--- src/rtl/mips_state_ctrl_if.sv ---
`default_nettype none
// ============================================================================
// Module   : mips_state_ctrl_if
// Purpose  : Instruction fields, memory handshake and datapath enables
//            exchanged between the sequencer and the MIPS datapath.
// Revision : 1.0 - initial release
// ============================================================================
interface mips_state_ctrl_if;
    logic [5:0] opcode;
    logic [5:0] funccode;
    logic [4:0] rt_code;
    logic       waitrequest;
    logic       pc_is_zero;

    logic [2:0] state;
    logic       alu_en;
    logic       mem_read;
    logic       mem_write;
    logic       ir_write;
    logic       pc_write;
    logic       reg_write;
    logic       hi_lo_write;
    logic       active;

    modport master (
        input  opcode, funccode, rt_code, waitrequest, pc_is_zero,
        output state, alu_en, mem_read, mem_write, ir_write,
               pc_write, reg_write, hi_lo_write, active
    );

    modport slave (
        output opcode, funccode, rt_code, waitrequest, pc_is_zero,
        input  state, alu_en, mem_read, mem_write, ir_write,
               pc_write, reg_write, hi_lo_write, active
    );
endinterface
`default_nettype wire

--- src/rtl/mips_state_ctrl.sv ---
`default_nettype none
// ============================================================================
// Module   : mips_state_ctrl
// Purpose  : Multi-cycle FETCH/DECODE/EXEC/MEM/WB sequencer with bus stall
//            handling, multi-cycle multiply/divide and halt-at-address-0.
// Revision : 1.0 - initial release
// ============================================================================
module mips_state_ctrl #(
    parameter int MD_CYCLES = 4
) (
    input  logic              clk,
    input  logic              reset,
    mips_state_ctrl_if.master bus
);

    typedef enum logic [2:0] {
        S_HALTED = 3'd0,
        S_FETCH  = 3'd1,
        S_DECODE = 3'd2,
        S_EXEC   = 3'd3,
        S_MEM    = 3'd4,
        S_WB     = 3'd5
    } state_t;

    localparam logic [3:0] C_MD_LOAD = 4'(MD_CYCLES - 1);

    state_t     r_state;
    state_t     w_next;
    logic [3:0] r_count;
    logic [3:0] w_count_next;

    logic w_load, w_store, w_md, w_hl, w_nowb, w_link, w_alu;
    logic w_rtype, w_regimm, w_jr, w_jalr;

    logic w_alu_en, w_mem_read, w_mem_write, w_ir_write;
    logic w_pc_write, w_reg_write, w_hi_lo_write, w_active;

    logic w_unused;
    assign w_unused = &{1'b0, bus.rt_code[3:0]};

    always_comb begin
        w_rtype  = (bus.opcode == 6'b000000);
        w_regimm = (bus.opcode == 6'b000001);
        w_jr     = w_rtype && (bus.funccode == 6'b001000);
        w_jalr   = w_rtype && (bus.funccode == 6'b001001);
        w_load   = (bus.opcode[5:3] == 3'b100) && (bus.opcode != 6'b100111);
        w_store  = (bus.opcode == 6'b101000) || (bus.opcode == 6'b101001) ||
                   (bus.opcode == 6'b101011);
        w_md     = w_rtype && (bus.funccode[5:2] == 4'b0110);
        w_hl     = w_rtype && ((bus.funccode == 6'b010001) ||
                               (bus.funccode == 6'b010011));
        w_nowb   = (bus.opcode[5:2] == 4'b0001) || (bus.opcode == 6'b000010) ||
                   w_jr || (w_regimm && !bus.rt_code[4]);
        w_link   = (bus.opcode == 6'b000011) || w_jalr ||
                   (w_regimm && bus.rt_code[4]);
        w_alu    = (w_rtype && !w_md && !w_hl && !w_jr && !w_jalr) ||
                   ((bus.opcode[5:3] == 3'b001) && (bus.opcode != 6'b001000));
    end

    always_ff @(posedge clk or posedge reset) begin
        if (reset) begin
            r_state <= S_FETCH;
            r_count <= 4'd0;
        end else begin
            r_state <= w_next;
            r_count <= w_count_next;
        end
    end

    always_comb begin
        w_next        = r_state;
        w_count_next  = r_count;
        w_alu_en      = 1'b0;
        w_mem_read    = 1'b0;
        w_mem_write   = 1'b0;
        w_ir_write    = 1'b0;
        w_pc_write    = 1'b0;
        w_reg_write   = 1'b0;
        w_hi_lo_write = 1'b0;
        w_active      = 1'b1;

        case (r_state)
            S_FETCH: begin
                if (bus.pc_is_zero) begin
                    w_next = S_HALTED;
                end else begin
                    w_mem_read = 1'b1;
                    if (!bus.waitrequest) begin
                        w_ir_write = 1'b1;
                        w_next     = S_DECODE;
                    end
                end
            end
            S_DECODE: begin
                w_count_next = w_md ? C_MD_LOAD : 4'd0;
                w_next       = S_EXEC;
            end
            S_EXEC: begin
                w_alu_en = 1'b1;
                if (r_count != 4'd0) begin
                    w_count_next = r_count - 4'd1;
                end else begin
                    w_pc_write    = 1'b1;
                    w_hi_lo_write = w_md || w_hl;
                    if (w_load || w_store)
                        w_next = S_MEM;
                    else if (w_alu || w_link)
                        w_next = S_WB;
                    else
                        w_next = S_FETCH;
                end
            end
            S_MEM: begin
                w_mem_read  = w_load;
                w_mem_write = w_store && !w_load;
                if (!bus.waitrequest)
                    w_next = w_load ? S_WB : S_FETCH;
            end
            S_WB: begin
                w_reg_write = 1'b1;
                w_next      = S_FETCH;
            end
            S_HALTED: begin
                w_active = 1'b0;
            end
            default: begin
                w_next = S_HALTED;
            end
        endcase
    end

    // Reset masks every enable at once so a pending bus request drops before the clock.
    assign bus.state       = r_state;
    assign bus.active      = w_active;
    assign bus.alu_en      = w_alu_en      & ~reset;
    assign bus.mem_read    = w_mem_read    & ~reset;
    assign bus.mem_write   = w_mem_write   & ~reset;
    assign bus.ir_write    = w_ir_write    & ~reset;
    assign bus.pc_write    = w_pc_write    & ~reset;
    assign bus.reg_write   = w_reg_write   & ~reset;
    assign bus.hi_lo_write = w_hi_lo_write & ~reset;

endmodule
`default_nettype wire

--- src/flat_wrapper.sv ---
// flat-port wrapper written by rule: the top's interface ports become plain ports
module mips_state_ctrl_flat 
#(
    parameter int MD_CYCLES = 4
)
  (clk, reset, bus_opcode, bus_funccode, bus_rt_code, bus_waitrequest, bus_pc_is_zero, bus_state, bus_alu_en, bus_mem_read, bus_mem_write, bus_ir_write, bus_pc_write, bus_reg_write, bus_hi_lo_write, bus_active);
  mips_state_ctrl_if bus_i ();
  input  logic clk;
  input  logic reset;
  input wire logic [$bits(bus_i.opcode)-1:0] bus_opcode;
  input wire logic [$bits(bus_i.funccode)-1:0] bus_funccode;
  input wire logic [$bits(bus_i.rt_code)-1:0] bus_rt_code;
  input wire logic [$bits(bus_i.waitrequest)-1:0] bus_waitrequest;
  input wire logic [$bits(bus_i.pc_is_zero)-1:0] bus_pc_is_zero;
  output wire logic [$bits(bus_i.state)-1:0] bus_state;
  output wire logic [$bits(bus_i.alu_en)-1:0] bus_alu_en;
  output wire logic [$bits(bus_i.mem_read)-1:0] bus_mem_read;
  output wire logic [$bits(bus_i.mem_write)-1:0] bus_mem_write;
  output wire logic [$bits(bus_i.ir_write)-1:0] bus_ir_write;
  output wire logic [$bits(bus_i.pc_write)-1:0] bus_pc_write;
  output wire logic [$bits(bus_i.reg_write)-1:0] bus_reg_write;
  output wire logic [$bits(bus_i.hi_lo_write)-1:0] bus_hi_lo_write;
  output wire logic [$bits(bus_i.active)-1:0] bus_active;
  assign bus_i.opcode = bus_opcode;
  assign bus_i.funccode = bus_funccode;
  assign bus_i.rt_code = bus_rt_code;
  assign bus_i.waitrequest = bus_waitrequest;
  assign bus_i.pc_is_zero = bus_pc_is_zero;
  assign bus_state = bus_i.state;
  assign bus_alu_en = bus_i.alu_en;
  assign bus_mem_read = bus_i.mem_read;
  assign bus_mem_write = bus_i.mem_write;
  assign bus_ir_write = bus_i.ir_write;
  assign bus_pc_write = bus_i.pc_write;
  assign bus_reg_write = bus_i.reg_write;
  assign bus_hi_lo_write = bus_i.hi_lo_write;
  assign bus_active = bus_i.active;
  mips_state_ctrl #(.MD_CYCLES(MD_CYCLES)) u_core (.clk(clk), .reset(reset), .bus(bus_i));
endmodule
--- config.mk ---
export PLATFORM = asap7
export DESIGN_NAME = mips_state_ctrl_flat
export DESIGN_NICKNAME = d
export VERILOG_FILES = /design/src/rtl/mips_state_ctrl_if.sv /design/src/rtl/mips_state_ctrl.sv /design/src/flat_wrapper.sv
export SDC_FILE = /design/constraint.sdc
export NUM_CORES = 1
export LEC_CHECK = 0
export ABC_CLOCK_PERIOD_IN_PS = 210
export BUFFER_PORTS_ARGS = -buffer_cell BUFx3_ASAP7_75t_R
export CAP_MARGIN = 30
export CORE_ASPECT_RATIO = 1.25
export CORE_UTILIZATION = 45
export CORNER = BC
export CTS_CLUSTER_SIZE = 8
export DETAILED_ROUTE_END_ITERATION = 12
export GPL_ROUTABILITY_DRIVEN = 0
export HOLD_SLACK_MARGIN = 5.0
export PLACE_DENSITY_LB_ADDON = 0.2
export SLEW_MARGIN = 20
export SYNTH_ARGS = -nofsm -noshare
export SYNTH_HDL_FRONTEND = slang
export SYNTH_SLANG_ARGS = --single-unit
--- constraint.sdc ---
# times in ps, capacitances in fF
create_clock -name clk -period 210 [get_ports clk]
set_input_delay 21 -clock clk [delete_from_list [all_inputs] [get_ports clk]]
set_output_delay 21 -clock clk [all_outputs]
set_load 0.5 [all_outputs]
==> results of run 1 <==
==> Yosys cell counts, types with 3 or more instances <==
master,count
AOI21x1,3
AO21x1,5
OA21x2,5
NOR2x1,7
OR4x1,4
OAI21x1,4
OA211x2,5
AND3x1,4
AND2x2,4
AOI22x1,3
INVx1,15
NAND2x1,6
DFFASRHQNx1,7
==> cell type report <==
cell class	instances	area [um^2]
clock buffers	4	0.292
fillers	158	8.27
inverters	18	0.933
multi-input cells	64	6.87
flip-flops and latches	7	2.65
well taps	40	1.17
tie cells	7	0.306
repair buffers	36	3.13
==> stage by stage <==
| stage | setup WS [ps] | total power [mW] |
|---|---|---|
| global route | 0.633 | 0.393 |
| floorplan | 42.7 | 0.282 |
| global placement | 30.3 | 0.314 |
| detailed placement | 29.8 | 0.317 |
| CTS | 1.25 | 0.366 |
| finish | 3.20 | 0.378 |
==> sequential cells by signal, summed over array words and instances, names as in the netlist <==
register / cells
u_core.bus.state: 3
u_core.r_count: 4
==> worst max-delay path, cell delays in order (launching register included) <==
cell and delay [ps]:
DFFASRHQNx1 58, INVx8 9, AND3x4 22, AND2x4 15, AND3x2 21, OA211x2 20
BUFx3 12
==> cell families (layout without fill, tap and decap cells) <==
| family | after synthesis | in the layout | synth area share, % |
|---|---|---|---|
| AOI/OAI and AO/OA | 30 | 30 | 32.1 |
| buffers and inverters | 22 | 58 | 13.6 |
| DFF | 7 | 7 | 24.0 |
| other | 1 | 7 | 0.395 |
| and+or+nand+nor | 34 | 34 | 29.9 |
==> power by group through the flow <==
stage	combinational, mW	sequential [mW]	clock (mW)
floorplan	0.209	0.0724	0
global placement	0.233	0.0816	0
detailed placement	0.235	0.0819	0
CTS	0.242	0.0810	0.0433
global route	0.266	0.0821	0.0450
finish	0.254	0.0808	0.0431
==> layer usage <==
metal	routed length [um]	vias to the layer above	share of wire, %	GRT usage (%)
M1	-	407	-	-
M2	74	506	31	11.0
M3	125	53	53	13.3
M4	17	20	7.2	1.90
M5	17	0	7.2	3.71
M6	0	0	0	0
M7	0	-	0	0
==> worst max path at each step <==
stage / from / end / slack (ps) / cells past startpoint
global placement: u_core.bus.state[1] / bus_hi_lo_write / 30 / 6
detailed placement: u_core.bus.state[1] / bus_hi_lo_write / 30 / 6
finish: u_core.bus.state[1] / bus_hi_lo_write / 3 / 6
CTS: u_core.bus.state[1] / bus_hi_lo_write / 1 / 6
global route: u_core.bus.state[1] / bus_hi_lo_write / 0.6 / 6
floorplan: u_core.bus.state[1] / bus_hi_lo_write / 43 / 6
==> cell usage in the layout (no fill, tap or decap), types with 5 or more instances in the layout <==
cell,instances
OA211x2,5
BUFx2,5
AO21x1,5
DFFASRHQNx1,7
NOR2x1,7
INVx1,15
OA21x2,5
BUFx3,35
NAND2x1,6
TIEHIx1,7
==> timing repair <==
action / 4_1_cts / 5_1_grt
setup endpoints to repair: 1 / 1
hold buffers: 1 / 0
setup buffers: 1 / 4
endpoints found under the hold margin: 7 / 0
==> summary.md, run 1 <==
| Metric | Value |
|---|---|
| Crit path time final | `207 ps` |
| Fraction of layout instances using a drive strength above 1 | `a little under half` |
| Cell internal pwr | `~0.22 mW` |
| Setup Skew | `1.16 ps` |
| Seq/Total Area, Yosys | `a little under a quarter` |
| Synth top area share | `between 20% and 30%` |
| H-tree depth | `1` |
| Worst IR Drop VDD | `between 8 and 9 mV` |
| Core area | `23.6 um^2` |
| Clock tree from TritonCTS | `built` |
| HP Class | `input port to asynchronous set/reset pin` |
| RSZ-0062 raised after global routing | `false` |
| Nets | `~160` |
| Area Overhead vs Synth | `38.7%` |
| Cts repair resizes | `0` |
| Die Y | `between 7 and 8 um` |
| Vias in the first global route | `a little over 1000` |
| CP Max Fanout | `4` |
| Total grt overflow | `0` |
| I/O Buffers | `27` |
| WP data required | `between 150 and 200 ps` |
| FFs w/ async S/R, synth | `100%` |
| Number of setup violations in the final report | `0` |
| Synth Register Bits | `7` |
| Worst reg2reg setup slack | `42 ps` |
| Final hold slack | `around 5.3 ps` |
| Hpwl dp | `roughly 190 um` |
| Clock share of power | `11.4%` |
| Pleak | `about 8.7 nW` |
| Detailed Route WL | `235 um` |
| Tcrit/Tclk final | `around 98%` |
| Top_reg_cell synth | `DFFASRHQNx1` |
| Crit path kind | `register to output pin` |
| Starting Density | `around 47%` |
| Die area | `about 49 um^2` |
| Clock buffer depth | `2` |
| Via density | `between 5 and 6` |
| Fin util | `around 65%` |
| Worst skew pair latency | `27 ps` |
| Post-DP Area | `around 15 um^2` |
| Synthesis warning total | `1` |
| Sw frac | `between 40 and 50%` |
| Die Wd | `about 6.4 um` |
| IO Pins | `32` |
| Max Cap Viol | `0` |
| Max Transition Viols Final | `0` |
| FP Rows | `20` |
| DR iter-0 viols | `19` |
| Slew margin rel. | `a little under nine tenths` |
| Largest net degree at the start of global routing | `11` |
| DRT Pass-1 Iters | `2` |
| Final cell count without fillers | `between 150 and 200` |
| Post-Route Setup TNS | `0 ps` |
| Total GRT Usage | `roughly 6.2%` |
| Endpoints failing hold | `0` |
| Drt wl/cell | `approximately 1.3 um` |
| Antenna-violating nets left | `0` |
| Worst setup EP type | `output pin` |
| Syn_area_per_cell | `about 0.12 um^2` |
| RR Startpoint | `u_core.bus.state[0]` |
| Post-route design area | `approximately 15 um^2` |
| Area leader, netlist | `DFFASRHQNx1` |
| Post-Syn Instances | `94` |
| First-pass GRT wire length | `between 400 and 500 um` |
| Inserted Diodes | `0` |
| DRC Markers | `0` |
| Number of CTS-inserted buffers | `3` |
| Logic pwr share | `between 60 and 70%` |
| Outcome | `completed` |
| Routed vias | `986` |
| Max Fclk | `approximately 4.8 GHz` |
| Clk root buf | `BUFx2` |
| Area contributors post-synth | `DFFASRHQNx1 24%, INVx1 5.9%, NOR2x1 5.5%, OA211x2 5.3%, NAND2x1 4.7%` |
| Seq pwr share | `a little over a fifth` |
| Clock-pin slew on the worst setup and hold paths | `roughly 10 ps` |
| Post-synth cell types | `31` |
| Reg2Reg Depth | `5` |
| Mapped Area | `11.1 um^2` |
| P per Cell Area | `24600 nW/um^2` |
| Crit start category | `register` |
| CTS sink count | `7` |
| Placed insts | `around 170` |
| RR Endpoint | `u_core.bus.state[2]` |
| Worst-Margin Slew | `between 40 and 50 ps` |
| Psw | `0.162 mW` |
| Crit path DAT | `between 150 and 200 ps` |
Power figures use the tool's default switching activity.
==> run 2, diff against run 1 <==
--- a/config.mk
+++ b/config.mk
@@ -8,9 +8,10 @@
 export ABC_CLOCK_PERIOD_IN_PS = 210
 export BUFFER_PORTS_ARGS = -buffer_cell BUFx3_ASAP7_75t_R
 export CAP_MARGIN = 30
-export CORE_ASPECT_RATIO = 1.25
+export CORE_ASPECT_RATIO = 0.9
 export CORE_UTILIZATION = 45
 export CORNER = BC
+export CTS_BUF_LIST = BUFx8_ASAP7_75t_R BUFx16f_ASAP7_75t_R
 export CTS_CLUSTER_SIZE = 8
 export DETAILED_ROUTE_END_ITERATION = 12
 export GPL_ROUTABILITY_DRIVEN = 0
==> run 2 against run 1 <==
  * Via count up 4.0%
  * First-iteration DRC count is 53% higher
  * Non-clock buffer count is the same
  * Sequential power down 4.6%
  * Worst setup slack worse by 0.095 ps
==> summary.md, run 2 (same netlist as run 1, synthesis figures left out) <==
| Metric | Value |
|---|---|
| Clk root buf | `BUFx8 (was BUFx2)` |
| Core area | `23.8 um^2 (was 23.6 um^2)` |
| Clock buffer depth | `2 (unchanged)` |
| Commonest non-fill, non-tap cell in the layout | `BUFx3 (unchanged)` |
| Cell Chain, Critical Path | `BUFx6f, INVx8, AND3x4, AND2x4, AND3x4, OA211x2, BUFx3 (was INVx8, AND3x4, AND2x4, AND3x2, OA211x2, BUFx3)` |
| Worst reg2reg setup slack | `41 ps (was 42 ps)` |
| CP most frequent cell | `AND3x4` |
| Crit path DAT | `186 ps (about the same)` |
| Total GRT Usage | `6.24% (was 6.15%)` |
| Outcome | `completed (unchanged)` |
| Starting Density | `46.5% (was 46.9%)` |
| WP data required | `189 ps (about the same)` |
| H-tree depth | `1 (unchanged)` |
| Endpoints failing hold | `0 (unchanged)` |
| Max incr delay on CP | `41 ps (was 58 ps)` |
| CP Max Fanout | `2 (was 4)` |
| Die Y | `6.70 um (was 7.54 um)` |
| Reg2Reg Depth | `5 (unchanged)` |
| Max Fclk | `4.83 GHz (was 4.84 GHz)` |
| Die area | `48.4 um^2 (was 48.5 um^2)` |
| IO Pins | `32 (unchanged)` |
| Worst-Margin Slew | `48.3 ps (was 47.0 ps)` |
| I/O Buffers | `27 (unchanged)` |
| # fillers | `154 (was 158)` |
| Die Wd | `7.23 um (was 6.44 um)` |
| Setup Skew | `0.540 ps (was 1.16 ps)` |
| Max Cap Viol | `0 (unchanged)` |
| Inserted Diodes | `0 (unchanged)` |
| CTS sink count | `7 (unchanged)` |
| Clock tree from TritonCTS | `built (unchanged)` |
| Area of the multi-input gates | `6.97 um^2 (was 6.87 um^2)` |
| Buf/Inv on CP | `3 (was 2)` |
| Fraction of layout instances using a drive strength above 1 | `45.6% (was 46.3%)` |
| Number of CTS-inserted buffers | `3 (unchanged)` |
| Max Transition Viols Final | `0 (unchanged)` |
| Crit path time final | `207 ps (about the same)` |
| Total grt overflow | `0 (unchanged)` |
| Clock-pin slew on the worst setup and hold paths | `7 ps (was 10 ps)` |
| Post-DP Area | `14.4 um^2 (was 14.6 um^2)` |
| First-pass GRT wire length | `393 um (was 401 um)` |
| Pleak | `9.14 nW (was 8.69 nW)` |
| Worst skew pair latency | `31 ps (was 27 ps)` |
| Largest net degree at the start of global routing | `11 (unchanged)` |
| Worst IR Drop VDD | `13.5 mV (was 8.33 mV)` |
| Pre-CTS setup slack | `30.0 ps (was 29.8 ps)` |
| HP Class | `input port to asynchronous set/reset pin (unchanged)` |
| Via density | `6.03 (was 5.60)` |
| Tcrit/Tclk final | `98.5% (about the same)` |
| Slew margin rel. | `84.9% (was 85.3%)` |
| Crit start category | `register (unchanged)` |
| RR Endpoint | `u_core.bus.state[2] (unchanged)` |
| Routed vias | `1025 (was 986)` |
| Final worst slack | `3.10 ps (was 3.20 ps)` |
| DRC Markers | `0 (unchanged)` |
| DRT Pass-1 Iters | `2 (unchanged)` |
| Crit path kind | `register to output pin (unchanged)` |
| Hpwl dp | `189 um (was 192 um)` |
| Top Family by Delay on Critical Path | `simple AND/OR/NAND/NOR gates (was flip-flops)` |
| Worst setup EP type | `output pin (unchanged)` |
| Max FFs per register | `4 (unchanged)` |
| P per Cell Area | `27300 nW/um^2 (was 24600 nW/um^2)` |
| Drt wl/cell | `1.39 um (was 1.34 um)` |
| Detailed Route WL | `236 um (was 235 um)` |
| FP Rows | `17 (was 20)` |
| Most frequent cells in the layout | `33 x BUFx3, 16 x INVx1, 7 x NOR2x1, 7 x DFFASRHQNx1, 7 x TIEHIx1 (was 35 x BUFx3, 15 x INVx1, 7 x NOR2x1, 7 x DFFASRHQNx1, 7 x TIEHIx1)` |
| Register Area | `2.65 um^2 (unchanged)` |
| Area Overhead vs Synth | `41.0% (was 38.7%)` |
| Crit. Startpoint | `u_core.bus.state[1] (unchanged)` |
| Post-route design area | `15.6 um^2 (was 15.4 um^2)` |
| Vias in the first global route | `956 (was 1017)` |
| Number of setup violations in the final report | `0 (unchanged)` |
| Critical path's slowest cell | `DFFASRHQNx1 (unchanged)` |
| Fin util | `65.6% (was 65.0%)` |
| Total Power | `0.425 mW (was 0.378 mW)` |
| Antenna-violating nets left | `0 (unchanged)` |
| Largest reg by FF count | `u_core.r_count (unchanged)` |
| DR iter-0 viols | `29 (was 19)` |
| RR Startpoint | `u_core.bus.state[0] (unchanged)` |
| Post-Route Setup TNS | `0 ps (unchanged)` |
| Nets | `158 (unchanged)` |
## run 2: changes by cell type in the layout (fill, tap and decap cells not counted), sizes merged
cell  delta
INV      +1
BUF      -1
## run 2: per-stage QoR
stage                     std cells  hold WS [ps]
after floorplan                 100          13.1
after global placement          160          28.1
after detailed placement        160          28.3
after CTS                       169          16.4
after global routing            170          16.6
final                           170          16.9
## run 2: what timing repair did
| action | in CTS | in global routing |
|---|---|---|
| hold buffers | 2 | 0 |
| endpoints found under the hold margin | 7 | 0 |
| setup buffers | 3 | 1 |
| gates resized for setup | 0 | 1 |
| setup endpoints to repair | 1 | 1 |
## run 2: how the worst max path moves through the flow
stage	endpoint	slack [ps]	cells past startpoint
6_report	bus_hi_lo_write	3	7
5_1_grt	bus_hi_lo_write	-0.07	7
4_1_cts	bus_hi_lo_write	3	6
3_5_place_dp	bus_hi_lo_write	30	6
3_3_place_gp	bus_hi_lo_write	30	6
2_1_floorplan	bus_hi_lo_write	43	6
## run 2: power by group
part           switching (mW)  internal [mW]  leakage, nW
Sequential             0.0182         0.0589        0.746
Combinational           0.128          0.134         7.92
Clock                  0.0209         0.0653        0.473
## run 2: layout make-up
cell class / count / share of cell area (%)
clock inverters: 1 / 0.280
repair buffers: 36 / 20.4
well taps: 34 / 6.36
multi-input cells: 64 / 44.7
tie cells: 7 / 1.96
inverters: 18 / 5.98
flip-flops and latches: 7 / 17.0
clock buffers: 3 / 3.36
## run 2: worst register-to-register path, delay by kind of cell (launching register included)
family / cells / stage delay (ps)
AOI/OAI and AO/OA: 4 / 96
DFF: 1 / 44
buffers and inverters: 1 / 24
## run 2: per-layer routing
layer | wire (um) | global-route usage, % | vias to the layer above
M7 | 0 | 0 | -
M2 | 85 | 13.4 | 549
M3 | 112 | 11.7 | 51
M5 | 16 | 3.01 | 0
M4 | 21 | 2.74 | 18
M6 | 0 | 0 | 0
M1 | - | - | 407
==> run 3, diff against run 2 <==
--- a/config.mk
+++ b/config.mk
@@ -5,7 +5,7 @@
 export SDC_FILE = /design/constraint.sdc
 export NUM_CORES = 1
 export LEC_CHECK = 0
-export ABC_CLOCK_PERIOD_IN_PS = 210
+export ABC_CLOCK_PERIOD_IN_PS = 220
 export BUFFER_PORTS_ARGS = -buffer_cell BUFx3_ASAP7_75t_R
 export CAP_MARGIN = 30
 export CORE_ASPECT_RATIO = 0.9
==> constraint.sdc (replaced) <==
# times in ps, capacitances in fF
create_clock -name clk -period 220 [get_ports clk]
set_input_delay 22 -clock clk [delete_from_list [all_inputs] [get_ports clk]]
set_output_delay 22 -clock clk [all_outputs]
set_load 0.5 [all_outputs]
==> run 3 against run 2 <==
  * Power decreased by 8.4%
  * Critical path type unchanged
  * Critical endpoint unchanged
  * Clock power decreased by 4.6%
  * Worst setup slack improved by 1.1 ps
  * Register-to-register slack improved by 11 ps
  * Via count decreased by 2.2%
  * Sequential share of layout area increased by 0.47 points
  * Sequential power decreased by 2.6%
  * First-iteration DRC count decreased by 79%
  * Non-clock buffer count decreased by 3
  * Global-route usage increased by 0.093 points
  * Core utilization decreased by 1.8 points
  * Design area decreased by 2.7%
==> summary.md, run 3 (same netlist as run 1, synthesis figures left out) <==
| Metric | Value |
|---|---|
| Routed vias | `1002 (was 1025)` |
| Nets | `155 (was 158)` |
| Worst setup EP type | `output pin (unchanged)` |
| Max Cap Viol | `0 (unchanged)` |
| Max incr delay on CP | `57 ps (was 41 ps)` |
| Die area | `48.4 um^2 (unchanged)` |
| Crit start category | `register (unchanged)` |
| Max FFs per register | `4 (unchanged)` |
| Die Wd | `7.23 um (unchanged)` |
| Core area | `23.8 um^2 (unchanged)` |
| Routed length on M2 | `80 um (was 85 um)` |
| DRC Markers | `0 (unchanged)` |
| Slew margin rel. | `84.6% (was 84.9%)` |
| Most frequent cells in the layout | `31 x BUFx3, 16 x INVx1, 7 x NOR2x1, 7 x DFFASRHQNx1, 7 x TIEHIx1 (was 33 x BUFx3, 16 x INVx1, 7 x NOR2x1, 7 x DFFASRHQNx1, 7 x TIEHIx1)` |
| Pleak | `8.76 nW (was 9.14 nW)` |
| Starting Density | `46.5% (unchanged)` |
| Post-Route Setup TNS | `0 ps (unchanged)` |
| Clock-pin slew on the worst setup and hold paths | `7 ps (about the same)` |
| Antenna-violating nets left | `0 (unchanged)` |
| Vias in the first global route | `963 (was 956)` |
| Worst-Margin Slew | `49.4 ps (was 48.3 ps)` |
| Commonest non-fill, non-tap cell in the layout | `BUFx3 (unchanged)` |
| Die Y | `6.70 um (unchanged)` |
| FP Rows | `17 (unchanged)` |
| Inserted Diodes | `0 (unchanged)` |
| Crit path time final | `216 ps` |
| Largest reg by FF count | `u_core.r_count (unchanged)` |
| Worst IR Drop VDD | `11.6 mV (was 13.5 mV)` |
| Crit path DAT | `194 ps (was 186 ps)` |
| Cell Chain, Critical Path | `INVx8, AND3x4, AND2x4, AND3x2, OA211x2, BUFx3 (was BUFx6f, INVx8, AND3x4, AND2x4, AND3x4, OA211x2, BUFx3)` |
| Total GRT Usage | `6.34% (was 6.24%)` |
| M4 WL | `25 um (was 21 um)` |
| M3 Routed Length | `110 um (was 112 um)` |
| RSZ-0062 raised after global routing | `false` |
| Max Transition Viols Final | `0 (unchanged)` |
| IO Pins | `32 (unchanged)` |
| Endpoints failing hold | `0 (unchanged)` |
| Crit path kind | `register to output pin (unchanged)` |
| First-pass GRT wire length | `397 um (was 393 um)` |
| Clock buffer depth | `2 (unchanged)` |
| HP Class | `input port to asynchronous set/reset pin (unchanged)` |
| Area Overhead vs Synth | `37.2% (was 41.0%)` |
| Fin util | `63.8% (was 65.6%)` |
| Via density | `6.00 (was 6.03)` |
| Outcome | `completed (unchanged)` |
| Clock tree from TritonCTS | `built (unchanged)` |
| Max Fclk | `between 4 and 5 GHz` |
| Tcrit/Tclk final | `approximately 98%` |
| DR top layer | `M5 (unchanged)` |
| Final hold slack | `17.0 ps (was 16.9 ps)` |
| Fraction of layout instances using a drive strength above 1 | `44.4% (was 45.6%)` |
| Number of CTS-inserted buffers | `3 (unchanged)` |
| Number of setup violations in the final report | `0 (unchanged)` |
| H-tree depth | `1 (unchanged)` |
| DRT Pass-1 Iters | `2 (unchanged)` |
| Critical path's slowest cell | `DFFASRHQNx1 (unchanged)` |
| CP Max Fanout | `6 (was 2)` |
| Total grt overflow | `0 (unchanged)` |
| P per Cell Area | `25700 nW/um^2 (was 27300 nW/um^2)` |
| Drt wl/cell | `1.37 um (was 1.39 um)` |
| Hpwl dp | `193 um (was 189 um)` |
| DR iter-0 viols | `6 (was 29)` |
| Largest net degree at the start of global routing | `11 (unchanged)` |
| Clk root buf | `BUFx8 (unchanged)` |
| Detailed Route WL | `229 um (was 236 um)` |
| Worst skew pair latency | `31 ps (about the same)` |
| CTS sink count | `7 (unchanged)` |
| WP data required | `198 ps (was 189 ps)` |
| I/O Buffers | `27 (unchanged)` |
| Setup Skew | `0.546 ps (was 0.540 ps)` |
run 3: cell types whose count changed in the layout (fill, tap and decap cells not counted), sizes merged:
cell and delta:
BUF -3
run 3: through the flow:
step	power, mW	cells	worst slack [ps]	instance area [um^2]
3_5_place_dp	0.306	161	38.4	14.5
2_1_floorplan	0.269	100	51.7	11.3
4_1_cts	0.390	166	4.53	15.1
5_1_grt	0.403	167	1.05	15.2
3_3_place_gp	0.305	161	38.8	14.5
6_report	0.390	167	4.23	15.2
run 3: where the power goes:
part           internal [mW]  total, mW  switching (mW)
sequential            0.0562     0.0751          0.0189
combinational          0.115      0.232           0.117
clock                 0.0624     0.0822          0.0198
total                  0.234      0.390           0.156
run 3: timing repair:
| action | CTS | global route |
|---|---|---|
| hold buffers | 1 | 1 |
| endpoints found under the hold margin | 7 | 3 |
| gates resized for setup | 0 | 0 |
| setup buffers | 0 | 0 |
run 3: layer usage:
layer / vias to the layer above / GRT usage, %
M7: - / 0
M6: 0 / 0
M5: 0 / 2.92
M4: 17 / 3.09
M3: 59 / 12.5
M2: 525 / 12.7
M1: 401 / -
run 3: path summary, 6_finish.rpt:
kind / from / endpoint / slack, ps / depth (start not counted)
max: u_core.bus.state[1] / bus_hi_lo_write / 4 / 6
min: reset / u_core.r_count[1] / 17 / 4
max reg2reg: u_core.bus.state[0] / u_core.bus.state[2] / 52 / 5
min reg2reg: u_core.r_count[2] / u_core.r_count[2] / 48 / 2
max in group asynchronous: reset / u_core.bus.state[0] / 184 / 4
min in group clk: bus_pc_is_zero / u_core.bus.state[1] / 22 / 4
run 3: final cells by class:
class | count | area (um^2)
clock buffers | 3 | 0.525
tie cells | 7 | 0.306
well taps | 34 | 0.991
flip-flops and latches | 7 | 2.65
inverters | 18 | 0.933
clock inverters | 1 | 0.0437
fillers | 147 | 8.62
multi-input cells | 64 | 6.87
repair buffers | 33 | 2.86
run 3: critical path: cells and delay by family (launching register included):
kind	cells	cell delay, ps
AOI/OAI and AO/OA	1	20
and+or+nand+nor	3	61
DFF	1	57
buffers and inverters	2	23
